`src/rtl/acc_phase_sequencer.sv`:
```
// acc_phase_sequencer
// Sequences the accelerator's load / run / send phases from one command word.
// Each selected phase gets a one-cycle request pulse, followed by a wait for
// its synchronized done pulse. Every wait is guarded by a timeout counter.
// An abort input ends the active command early.
`timescale 1ns/1ps

module acc_phase_sequencer #(
  parameter int unsigned          TIMEOUT_W = 24,
  parameter logic [TIMEOUT_W-1:0] TIMEOUT   = TIMEOUT_W'(24'hFF_FFFF),
  parameter int unsigned          CNT_W     = 32
) (
  input  logic             wb_clk_i,
  input  logic             wb_rst_i,
  input  logic             cmd_valid,
  output logic             cmd_ready,
  input  logic [2:0]       cmd_ops,
  input  logic             abort,
  output logic             acc_load_kdtree,
  input  logic             acc_load_done,
  output logic             acc_fsm_start,
  input  logic             acc_fsm_done,
  output logic             acc_send_best_arr,
  input  logic             acc_send_done,
  output logic             busy,
  output logic             done,
  output logic [1:0]       err_code,
  output logic [1:0]       err_phase,
  output logic [CNT_W-1:0] run_cycles
);

  typedef enum logic [2:0] {
    S_IDLE,
    S_LOAD_REQ,
    S_LOAD_WAIT,
    S_RUN_REQ,
    S_RUN_WAIT,
    S_SEND_REQ,
    S_SEND_WAIT,
    S_DONE
  } state_e;

  typedef enum logic [1:0] {
    ERR_OK      = 2'd0,
    ERR_TIMEOUT = 2'd1,
    ERR_ABORT   = 2'd2
  } err_e;

  typedef enum logic [1:0] {
    PH_NONE = 2'd0,
    PH_LOAD = 2'd1,
    PH_RUN  = 2'd2,
    PH_SEND = 2'd3
  } phase_e;

  localparam logic [TIMEOUT_W-1:0] TMO_LAST = TIMEOUT - TIMEOUT_W'(1);

  state_e           state_q, state_d;
  logic [2:0]       ops_q, ops_d;
  logic [TIMEOUT_W-1:0] tmo_q, tmo_d;
  err_e             err_code_q, err_code_d;
  phase_e           err_phase_q, err_phase_d;
  logic [CNT_W-1:0] run_cycles_q, run_cycles_d;

  phase_e           phase_cur;
  logic             tmo_hit;
  state_e           first_req;
  state_e           after_load;
  state_e           after_run;

  // Phase owning the current state; REQ states count as their own phase.
  always_comb begin
    phase_cur = PH_NONE;
    case (state_q)
      S_LOAD_REQ, S_LOAD_WAIT: phase_cur = PH_LOAD;
      S_RUN_REQ,  S_RUN_WAIT:  phase_cur = PH_RUN;
      S_SEND_REQ, S_SEND_WAIT: phase_cur = PH_SEND;
      default:                 phase_cur = PH_NONE;
    endcase
  end

  // Successor selection: lowest remaining op bit, or DONE when none remain.
  always_comb begin
    if (cmd_ops[0])      first_req = S_LOAD_REQ;
    else if (cmd_ops[1]) first_req = S_RUN_REQ;
    else if (cmd_ops[2]) first_req = S_SEND_REQ;
    else                 first_req = S_DONE;

    if (ops_q[1])        after_load = S_RUN_REQ;
    else if (ops_q[2])   after_load = S_SEND_REQ;
    else                 after_load = S_DONE;

    if (ops_q[2])        after_run = S_SEND_REQ;
    else                 after_run = S_DONE;
  end

  // Last permitted wait cycle reached; a zero TIMEOUT never expires.
  always_comb begin
    tmo_hit = (TIMEOUT != '0) && (tmo_q == TMO_LAST);
  end

  // State register.
  always_ff @(posedge wb_clk_i) begin
    if (wb_rst_i) begin
      state_q <= S_IDLE;
    end else begin
      state_q <= state_d;
    end
  end

  // Next-state logic, with the error status that each exit records.
  // A done pulse is checked before the timeout, so both in one cycle complete
  // normally. The abort override comes last, so it wins over both.
  always_comb begin
    state_d     = state_q;
    ops_d       = ops_q;
    err_code_d  = err_code_q;
    err_phase_d = err_phase_q;

    case (state_q)
      S_IDLE: begin
        if (cmd_valid) begin
          ops_d       = cmd_ops;
          err_code_d  = ERR_OK;
          err_phase_d = PH_NONE;
          state_d     = first_req;
        end
      end
      S_LOAD_REQ:  state_d = S_LOAD_WAIT;
      S_LOAD_WAIT: begin
        if (acc_load_done) begin
          state_d = after_load;
        end else if (tmo_hit) begin
          state_d     = S_DONE;
          err_code_d  = ERR_TIMEOUT;
          err_phase_d = PH_LOAD;
        end
      end
      S_RUN_REQ:   state_d = S_RUN_WAIT;
      S_RUN_WAIT: begin
        if (acc_fsm_done) begin
          state_d = after_run;
        end else if (tmo_hit) begin
          state_d     = S_DONE;
          err_code_d  = ERR_TIMEOUT;
          err_phase_d = PH_RUN;
        end
      end
      S_SEND_REQ:  state_d = S_SEND_WAIT;
      S_SEND_WAIT: begin
        if (acc_send_done) begin
          state_d = S_DONE;
        end else if (tmo_hit) begin
          state_d     = S_DONE;
          err_code_d  = ERR_TIMEOUT;
          err_phase_d = PH_SEND;
        end
      end
      S_DONE:      state_d = S_IDLE;
      default:     state_d = S_IDLE;
    endcase

    if (abort && (state_q != S_IDLE) && (state_q != S_DONE)) begin
      state_d     = S_DONE;
      err_code_d  = ERR_ABORT;
      err_phase_d = phase_cur;
    end
  end

  // Counter next values: timeout restarts in each REQ cycle so that the
  // following WAIT begins at zero; run_cycles saturates instead of wrapping.
  always_comb begin
    tmo_d        = tmo_q;
    run_cycles_d = run_cycles_q;

    case (state_q)
      S_IDLE: begin
        if (cmd_valid) run_cycles_d = '0;
      end
      S_LOAD_REQ, S_RUN_REQ, S_SEND_REQ: begin
        tmo_d = '0;
      end
      S_LOAD_WAIT, S_SEND_WAIT: begin
        tmo_d = tmo_q + TIMEOUT_W'(1);
      end
      S_RUN_WAIT: begin
        tmo_d = tmo_q + TIMEOUT_W'(1);
        if (run_cycles_q != '1) run_cycles_d = run_cycles_q + CNT_W'(1);
      end
      default: begin
        tmo_d = tmo_q;
      end
    endcase
  end

  // Datapath registers: latched ops, timeout counter and result status.
  always_ff @(posedge wb_clk_i) begin
    if (wb_rst_i) begin
      ops_q        <= '0;
      tmo_q        <= '0;
      err_code_q   <= ERR_OK;
      err_phase_q  <= PH_NONE;
      run_cycles_q <= '0;
    end else begin
      ops_q        <= ops_d;
      tmo_q        <= tmo_d;
      err_code_q   <= err_code_d;
      err_phase_q  <= err_phase_d;
      run_cycles_q <= run_cycles_d;
    end
  end

  // Outputs decoded from the registered state only, so no input reaches an
  // output combinationally and the request pulses are mutually exclusive.
  always_comb begin
    cmd_ready         = (state_q == S_IDLE);
    busy              = (state_q != S_IDLE);
    done              = (state_q == S_DONE);
    acc_load_kdtree   = (state_q == S_LOAD_REQ);
    acc_fsm_start     = (state_q == S_RUN_REQ);
    acc_send_best_arr = (state_q == S_SEND_REQ);
    err_code          = err_code_q;
    err_phase         = err_phase_q;
    run_cycles        = run_cycles_q;
  end

endmodule

```
`config.mk`:
```
export PLATFORM = asap7
export DESIGN_NAME = acc_phase_sequencer
export DESIGN_NICKNAME = d
export VERILOG_FILES = /design/src/rtl/acc_phase_sequencer.sv
export SDC_FILE = /design/constraint.sdc
export NUM_CORES = 1
export LEC_CHECK = 0
export BUFFER_PORTS_ARGS = -buffer_cell BUFx2_ASAP7_75t_R
export CAP_MARGIN = 20
export CELL_PAD_IN_SITES_DETAIL_PLACEMENT = 0
export CELL_PAD_IN_SITES_GLOBAL_PLACEMENT = 1
export CORE_ASPECT_RATIO = 1.2
export CORE_MARGIN = 2
export CORE_UTILIZATION = 45
export CORNER = TC
export DETAILED_ROUTE_END_ITERATION = 6
export PLACE_DENSITY_LB_ADDON = 0.1
export SKIP_LAST_GASP = 1
export SYNTH_ARGS = -nofsm -noshare
export SYNTH_HDL_FRONTEND = slang
export SYNTH_SLANG_ARGS = --single-unit
```
`constraint.sdc`:
```
# times in ps, capacitances in fF
create_clock -name wb_clk_i -period 710 [get_ports wb_clk_i]
set_clock_uncertainty 10 [all_clocks]
set_input_delay 142 -clock wb_clk_i [delete_from_list [all_inputs] [get_ports wb_clk_i]]
set_output_delay 142 -clock wb_clk_i [all_outputs]
set_load 1 [all_outputs]
```
==> reports/results.tsv, run 1 <==
metric	value	unit
peakVddDrop	2.287	mV
clockBufferDepth	2	
fill_cells	687	
ys_seq_area_frac	0.3297	
io_pins	52	
worstMarginPinSlew	181.7	ps
avgViaCountPerCell	7.406	
drt_iter0_drc	89	
path_cells	OR4x1, OR4x1, OR3x2, AO21x1, AOI22x1	
postCtsHoldBufs	0	
detail-route-antenna-nets	0	
wl_m2	495	um
fin_crit_sh	0.6394	
maxCapViolations	0	
fp-row-count	45	
yosysTopAreaCell	DFFHQNx1	
drive_gt1_frac	0.3016	
grt_pass1_vias	4166	
crit_fanout	20	
crit_top_cell	OR4x1	
worst_slack	256.0	ps
ys_warn_count	1	
numPortBuffers	51	
cts_buffers	9	
p_leak	54.56	nW
die_x	14.32	um
dr_wl_m4	82	um
slew_headroom	0.4322	
grtUsageTotal	0.06716	
initial_utilization	0.4612	
die_h	16.38	um
worstSetupPathType	flip-flop to flip-flop	
hold_violations	0	
cts_tree	done	
crit_required	746	ps
vias	4399	
grt_pass1_wl	2.060	mm
syn_nets	477	
antenna_cells	0	
rsz0062_at_grt	false	
drc_errors	0	
dpl.hpwl	923.9	um
drv_slew	0	
cts.repair.resized	0	
pre_cts_slack	259.5	ps
root_buffer	BUFx4	
max_stage_delay	109	ps
grt.overflow.total	0	
power_density	5550	mW/mm^2
crit_path_top_delay_cell	OR4x1	
setup_viol	0	
critPathArrivalTime	490	ps
synth.top_cell.area_share	0.3297	
gp_congestion	0.5268	
wl	1.284	mm
clkLatencyLatePin	62	ps
core-area	124.7	um^2
drt_pre_antenna_iters	4	
htreeDepth	3	
endpoint_kind	flip-flop	
synthTopCellsByArea	DFFHQNx1 (33%), OR3x1 (6.4%), OR4x1 (6.2%)	
max_freq	2203	MHz
cts_setup_buffers	0	
die_area	234.5	um^2
avgSynthCellArea	0.1231	um^2
finalSetupTns	0	ps
syn-cell-area	57.49	um^2
fin_nets	513	
wl_per_cell	2.162	um
setup.worst_path.start_class	flip-flop	
ys_ff_latch	65	
synthCells	467	
ys_types	35	
grt_max_degree	25	
syn2layout_area_growth	9.815	%
hp-class	flip-flop to flip-flop	
route.m3.wl	668	um
status	completed	
cts_sinks	65	
clkSlewWorstSetupHoldPaths	20	ps
post-route-min-period	454.0	ps
==> cell usage after synthesis <==
cell / count
AND2x2: 25
AND3x1: 20
AND4x1: 9
AND5x1: 2
AO211x2: 3
AO21x1: 23
AO221x1: 5
AO22x1: 2
AO31x2: 2
AO32x1: 3
AOI211x1: 4
AOI21x1: 8
AOI221x1: 2
AOI22x1: 8
BUFx2: 19
BUFx3: 6
BUFx6f: 1
DFFHQNx1: 65
INVx1: 56
NAND2x1: 17
NOR2x1: 20
NOR3x1: 4
NOR3x2: 1
OA211x2: 7
OA21x2: 13
OA31x2: 2
OA33x2: 1
OAI21x1: 13
OR2x2: 22
OR3x1: 42
OR3x2: 1
OR4x1: 35
OR5x1: 14
OR5x2: 1
XOR2x2: 11
==> sequential cells by signal, summed over array words and instances, names as in the netlist <==
name	count
run_cycles	32
err_phase	2
err_code	2
tmo_q	24
ops_q	2
state_q	3
==> kinds of logic (layout without fill, tap and decap cells) <==
| group | count (synthesis) | in the layout | share of synthesized area |
|---|---|---|---|
| xor gates and xnor gates | 11 | 11 | 0.03069 |
| DFF | 65 | 65 | 0.3297 |
| AOI/OAI and AO/OA | 96 | 96 | 0.2082 |
| and+or+nand+nor | 213 | 213 | 0.3530 |
| buffers and inverters | 82 | 119 | 0.07837 |
==> worst paths after layout <==
kind / startpoint / end / slack, ps / cells past startpoint
worst max-delay path: run_cycles[2]$_SDFFE_PP0P_ / run_cycles[8]$_SDFFE_PP0P_ / 256 / 5
worst min-delay path: run_cycles[3]$_SDFFE_PP0P_ / run_cycles[3]$_SDFFE_PP0P_ / 50 / 1
worst max register to register: run_cycles[2]$_SDFFE_PP0P_ / run_cycles[8]$_SDFFE_PP0P_ / 256 / 5
worst min register to register: run_cycles[3]$_SDFFE_PP0P_ / run_cycles[3]$_SDFFE_PP0P_ / 50 / 1
==> per-layer routing <==
metal | vias to the layer above | part of all wire | track usage
M6 | 0 | 0 | 0
M3 | 202 | 0.52 | 0.1418
M1 | 1744 | - | -
M5 | 0 | 0.029 | 0.01985
M7 | - | 0 | 0
M2 | 2408 | 0.39 | 0.1403
M4 | 45 | 0.064 | 0.02242
==> final cells by class <==
class | instances | area, um^2 | area share
inverters | 56 | 2.449 | 0.03880
multi-input cells | 320 | 34.03 | 0.5390
flip-flops and latches | 65 | 18.95 | 0.3002
repair buffers | 51 | 3.718 | 0.05889
well taps | 90 | 2.624 | 0.04157
clock buffers | 12 | 1.356 | 0.02148
==> cell usage in the layout (no fill, tap or decap), types with 13 or more instances in the layout <==
master and instances:
OR2x2 22, OR5x1 14, DFFHQNx1 65, NOR2x1 20
NAND2x1 17, AND2x2 25, OR4x1 35, BUFx2 51
OAI21x1 13, AND3x1 20, INVx1 56, OA21x2 13
AO21x1 23, OR3x1 42
==> critical path, delay by kind of cell, from the launching register on <==
family	cells	cell delay (ps)
compound gates	2	91
simple gates	3	263
flops	1	66
==> stage by stage <==
step / cells / hold WS, ps / util / instance area [um^2] / total power (W)
after floorplan: 467 / 46.34 / - / 57.49 / 0.0002677
after global placement: 582 / 48.45 / 0.4956 / 61.78 / 0.0002851
after detailed placement: 582 / 49.02 / 0.4956 / 61.78 / 0.0002853
after CTS: 594 / 49.89 / 0.5064 / 63.13 / 0.0003526
after global routing: 594 / 51.63 / 0.5064 / 63.13 / 0.0003641
final: 594 / 49.80 / 0.5064 / 63.13 / 0.0003504
==> power breakdown <==
group / internal (W) / leakage, nW / total (W) / switching [W]
Combinational: 0.0000615 / 38.6 / 0.000140 / 0.0000785
Clock: 0.0000338 / 1.65 / 0.0000708 / 0.0000370
Sequential: 0.000122 / 14.3 / 0.000140 / 0.0000172
Total: 0.000218 / 54.6 / 0.000350 / 0.000133
No activity file was read; power rests on OpenSTA's default activity.
==> inputs of run 2 (changes only) <==
- ABC_AREA: default -> 1
- clock period: 710 -> 430 ps (I/O delays scaled with it)
==> reports/results.tsv, run 2 <==
metric	value	unit
synth.top_cell.area_share	0.2806	
status	completed	
cts.repair.resized	0	
post-route-min-period	360.6	ps
clkSlewWorstSetupHoldPaths	22	ps
peakVddDrop	3.181	mV
mostFrequentLayoutCell	NAND2x1	
die_h	17.42	um
yosysMostFrequentCell	NAND2x1	
fin_crit_sh	0.8386	
synthCells	579	
cp_num_buf_inv	3	
clockBufferDepth	2	
htreeDepth	3	
clkLatencyLatePin	63	ps
fin_hold_ws	45.93	ps
setup_viol	0	
core-area	147.2	um^2
dpl.hpwl	1.027	mm
hold_violations	0	
layout_common_cells	NAND2x1 (95), NOR2x1 (91), INVx1 (71)	
crit_path_top_delay_cell	DFFHQNx1	
detail-route-antenna-nets	0	
worstSetupPathType	flip-flop to output port	
largest_reg_flops	32	
maxCapViolations	0	
synthTopCellsByArea	DFFHQNx1 (28%), NAND2x1 (12%), NOR2x1 (12%)	
max_stage_delay	82	ps
dominantRegCellSynth	DFFHQNx1	
ys_types	30	
drt_pre_antenna_iters	4	
antenna_cells	0	
ys_ff_latch	65	
vias	4666	
ys_async_sr_fraction	0	
critPathArrivalTime	265	ps
gp_congestion	0.5309	
initial_utilization	0.4590	
path_cells	INVx3, NOR2x1, INVx1, BUFx2	
syn_nets	589	
root_buffer	BUFx4	
syn-cell-area	67.55	um^2
avgViaCountPerCell	6.374	
wl	1.324	mm
io_pins	52	
syn2layout_area_growth	11.12	%
p_leak	62.22	nW
hp-class	input pin to flip-flop	
avgSynthCellArea	0.1167	um^2
grt_max_degree	34	
cts_tree	done	
drive_gt1_frac	0.2397	
slew_headroom	0.4734	
fp-row-count	49	
ys_seq_area_frac	0.2806	
worstMarginPinSlew	168.5	ps
numPortBuffers	51	
total_power	0.0006095	W
cts_sinks	65	
fin_nets	640	
fin_util	0.5100	
path_delay_family	buffers and inverters	
grt_pass1_vias	4556	
crit_fanout	8	
drv_slew	0	
cts_setup_buffers	0	
cts_buffers	9	
rsz0062_at_grt	false	
grt_pass1_wl	2.163	mm
grtUsageTotal	0.06281	
drc_errors	0	
die_x	15.18	um
drt_iter0_drc	100	
setup.worst_path.start_class	flip-flop	
crit_required	334	ps
max_freq	2773	MHz
power_density	8120	mW/mm^2
yosysTopAreaCell	DFFHQNx1	
ys_warn_count	1	
postCtsHoldBufs	0	
endpoint_kind	output port	
wl_per_cell	1.809	um
finalSetupTns	0	ps
grt.overflow.total	0	
synth_common_cells	NAND2x1 (95), NOR2x1 (91), INVx1 (71)	
die_area	264.5	um^2
[run 2: changes by cell type in the layout (fill, tap and decap cells not counted), moves of 14 or more]
cell / delta
INVx1: +15
OR5x1: -14
AOI21x1: +47
OR4x1: -32
NAND2x1: +78
NOR2x1: +71
OR2x2: -22
OR3x1: -33
OAI21x1: +20
[run 2: logic make-up after synthesis]
kind of cell    after synthesis  synth area share
flops                        65            0.2806
buf+inv                      96           0.07641
simple gates                280            0.4032
xor+xnor                     13           0.03087
compound gates              125            0.2089
[run 2: worst paths after layout]
path | start | cells past startpoint | slack, ps | to
worst max register to register | state_q[2]$_SDFFE_PP0P_ | 7 | 83 | err_code[0]$_SDFFE_PP0P_
worst max-delay path | state_q[2]$_SDFFE_PP0P_ | 4 | 69 | busy
worst min register to register | tmo_q[3]$_SDFFE_PP0P_ | 1 | 48 | tmo_q[3]$_SDFFE_PP0P_
worst min-delay path | cmd_ops[2] | 2 | 46 | ops_q[2]$_SDFFE_PP0P_
[run 2: power breakdown]
group          switching [W]  total, W  internal, W
registers          0.0000159  0.000214     0.000198
logic               0.000165  0.000244    0.0000799
clock network      0.0000654  0.000151    0.0000852
[run 2: per-stage QoR]
| stage | std cells | area (um^2) | setup slack, ps |
|---|---|---|---|
| 3_5_place_dp | 717 | 73.08 | 83.98 |
| 5_1_grt | 732 | 75.06 | 56.04 |
| 3_3_place_gp | 717 | 73.08 | 88.42 |
| 6_report | 732 | 75.06 | 69.38 |
| 2_1_floorplan | 579 | 67.55 | 139.4 |
| 4_1_cts | 732 | 75.06 | 67.48 |
[run 2: cell type report]
type                            count  area [um^2]
Fill cell                         832        72.11
Multi-Input combinational cell    418        43.43
Sequential cell                    65        18.95
Timing Repair Buffer               55        4.126
Inverter                           81        3.703
Tap cell                           98        2.858
Clock buffer                       15        1.983
[run 2: layer usage]
metal  wire length [um]  vias up  track usage
M1                    -     1943            -
M2                  524     2556       0.1292
M3                  712      117       0.1390
M4                   43       50      0.01285
M5                   44        0      0.02065
M6                    0        0            0
M7                    0        -            0
==> inputs of run 3 (changes only) <==
- ABC_AREA: 1 -> 0
- CORE_UTILIZATION: 45 -> 42
- clock period: 430 -> 313 ps (I/O delays scaled with it)
==> reports/results.tsv, run 3 (same netlist as run 1, synthesis figures left out) <==
metric	value	unit
status	completed	
whs_path_depth	2	
syn2layout_area_growth	26.98	%
hp-class	input pin to flip-flop	
io_pins	52	
wl	1.382	mm
crit_fanout	5	
fin_nets	607	
initial_utilization	0.4373	
vias	4786	
dp_cells	663	
grt_pass1_wl	2.179	mm
grtUsageTotal	0.06827	
clkLatencyLatePin	64	ps
fin_hold_ws	13.67	ps
root_buffer	BUFx4	
drv_slew	0	
postCtsHoldBufs	0	
critPathArrivalTime	362	ps
core-area	131.5	um^2
grt.overflow.total	0	
htreeDepth	3	
gp_congestion	0.5476	
wl_m2	515	um
hold_violations	0	
ff2ff_setup_slack	0.8	ps
cts_tree	done	
cts_buffers	9	
drc_errors	0	
antenna_cells	0	
avgViaCountPerCell	6.896	
post-route-min-period	312.2	ps
worstSetupPathType	flip-flop to flip-flop	
r2r-start	run_cycles[16]$_SDFFE_PP0P_	
route.m3.wl	718	um
setup_viol	0	
power_density	13160	mW/mm^2
die_h	16.82	um
rsz0062_at_grt	true	
dr_wl_m4	106	um
max_freq	3203	MHz
die_area	246.9	um^2
mostFrequentLayoutCell	BUFx3	
layout_common_cells	BUFx3 (85), DFFHQNx1 (65), INVx1 (55)	
grt_pass1_vias	4457	
drive_gt1_frac	0.4186	
min_from	wb_rst_i	
maxCapViolations	0	
cts_sinks	65	
drt_pre_antenna_iters	3	
rr_endpoint	run_cycles[15]$_SDFFE_PP0P_	
detail-route-antenna-nets	0	
worstMarginPinSlew	110.4	ps
largest_reg_flops	32	
drt_iter0_drc	97	
crit_required	362	ps
grt_max_degree	19	
peakVddDrop	7.040	mV
fin_crit_sh	0.9974	
setup.worst_path.start_class	flip-flop	
p_leak	74.80	nW
fp-row-count	46	
dpl.hpwl	1.057	mm
slew_headroom	0.6551	
holdPathEnd	err_code[1]$_SDFFE_PP0P_	
clockBufferDepth	2	
numPortBuffers	51	
wl_per_cell	1.991	um
reg2reg_depth	7	
fin_cells	694	
highest_layer	M5	
total_power	0.0009606	W
endpoint_kind	flip-flop	
die_x	14.68	um
clkSlewWorstSetupHoldPaths	24	ps
## run 3: worst max-delay path by stage
stage | from | to | slack, ps
after CTS | state_q[1]$_SDFFE_PP0P_ | busy | -2
after floorplan | run_cycles[11]$_SDFFE_PP0P_ | run_cycles[23]$_SDFFE_PP0P_ | -15
final | run_cycles[16]$_SDFFE_PP0P_ | run_cycles[15]$_SDFFE_PP0P_ | 0.8
after global routing | run_cycles[14]$_SDFFE_PP0P_ | run_cycles[20]$_SDFFE_PP0P_ | -5
after global placement | tmo_q[4]$_SDFFE_PP0P_ | tmo_q[14]$_SDFFE_PP0P_ | -2
after detailed placement | tmo_q[4]$_SDFFE_PP0P_ | tmo_q[14]$_SDFFE_PP0P_ | -5
## run 3: through the flow
step	util	setup TNS [ps]	area, um^2	setup slack [ps]
CTS	0.5488	-2.086	72.14	-2.086
floorplan	-	-165.4	57.80	-15.09
detailed placement	0.5247	-16.75	68.98	-5.464
global route	0.5553	-38.16	73.00	-5.016
finish	0.5553	0	73.00	0.8112
global placement	0.5247	-2.113	68.98	-1.512
## run 3: repair_timing
| action | in CTS | in global routing |
|---|---|---|
| setup buffers | 7 | 8 |
| pin swaps | 3 | 10 |
| setup endpoints to repair | 12 | 21 |
| resized for setup | 4 | 5 |
| hold endpoints to repair | 0 | 0 |
## run 3: report_power, final
part / internal [W] / switching, W / leakage, nW
sequential: 0.000277 / 0.00000982 / 14.3
combinational: 0.000209 / 0.000227 / 57.3
clock: 0.000143 / 0.0000942 / 3.23
total: 0.000629 / 0.000331 / 74.8
## run 3: critical path: stages, from the launching register on
cell and delay, ps:
DFFHQNx1 56, OR4x1 49, OR5x2 66, OR3x2 44
BUFx6f 23, BUFx6f 19, AND4x1 17, OA21x2 23
## run 3: final cells by class
type                       count  area (um^2)
sequential                    65        18.95
fill                         759        58.45
timing repair buffer         145        12.44
multi-input combinational    320        34.10
inverter                      56        2.464
clock inverter                 1      0.07290
clock buffer                  15        2.289
tap                           92        2.683
## run 3: metal layers
metal	global-route usage	up-vias
M6	0	0
M7	0	-
M3	0.1447	226
M2	0.1406	2580
M1	-	1936
M4	0.02045	44
M5	0.02314	0
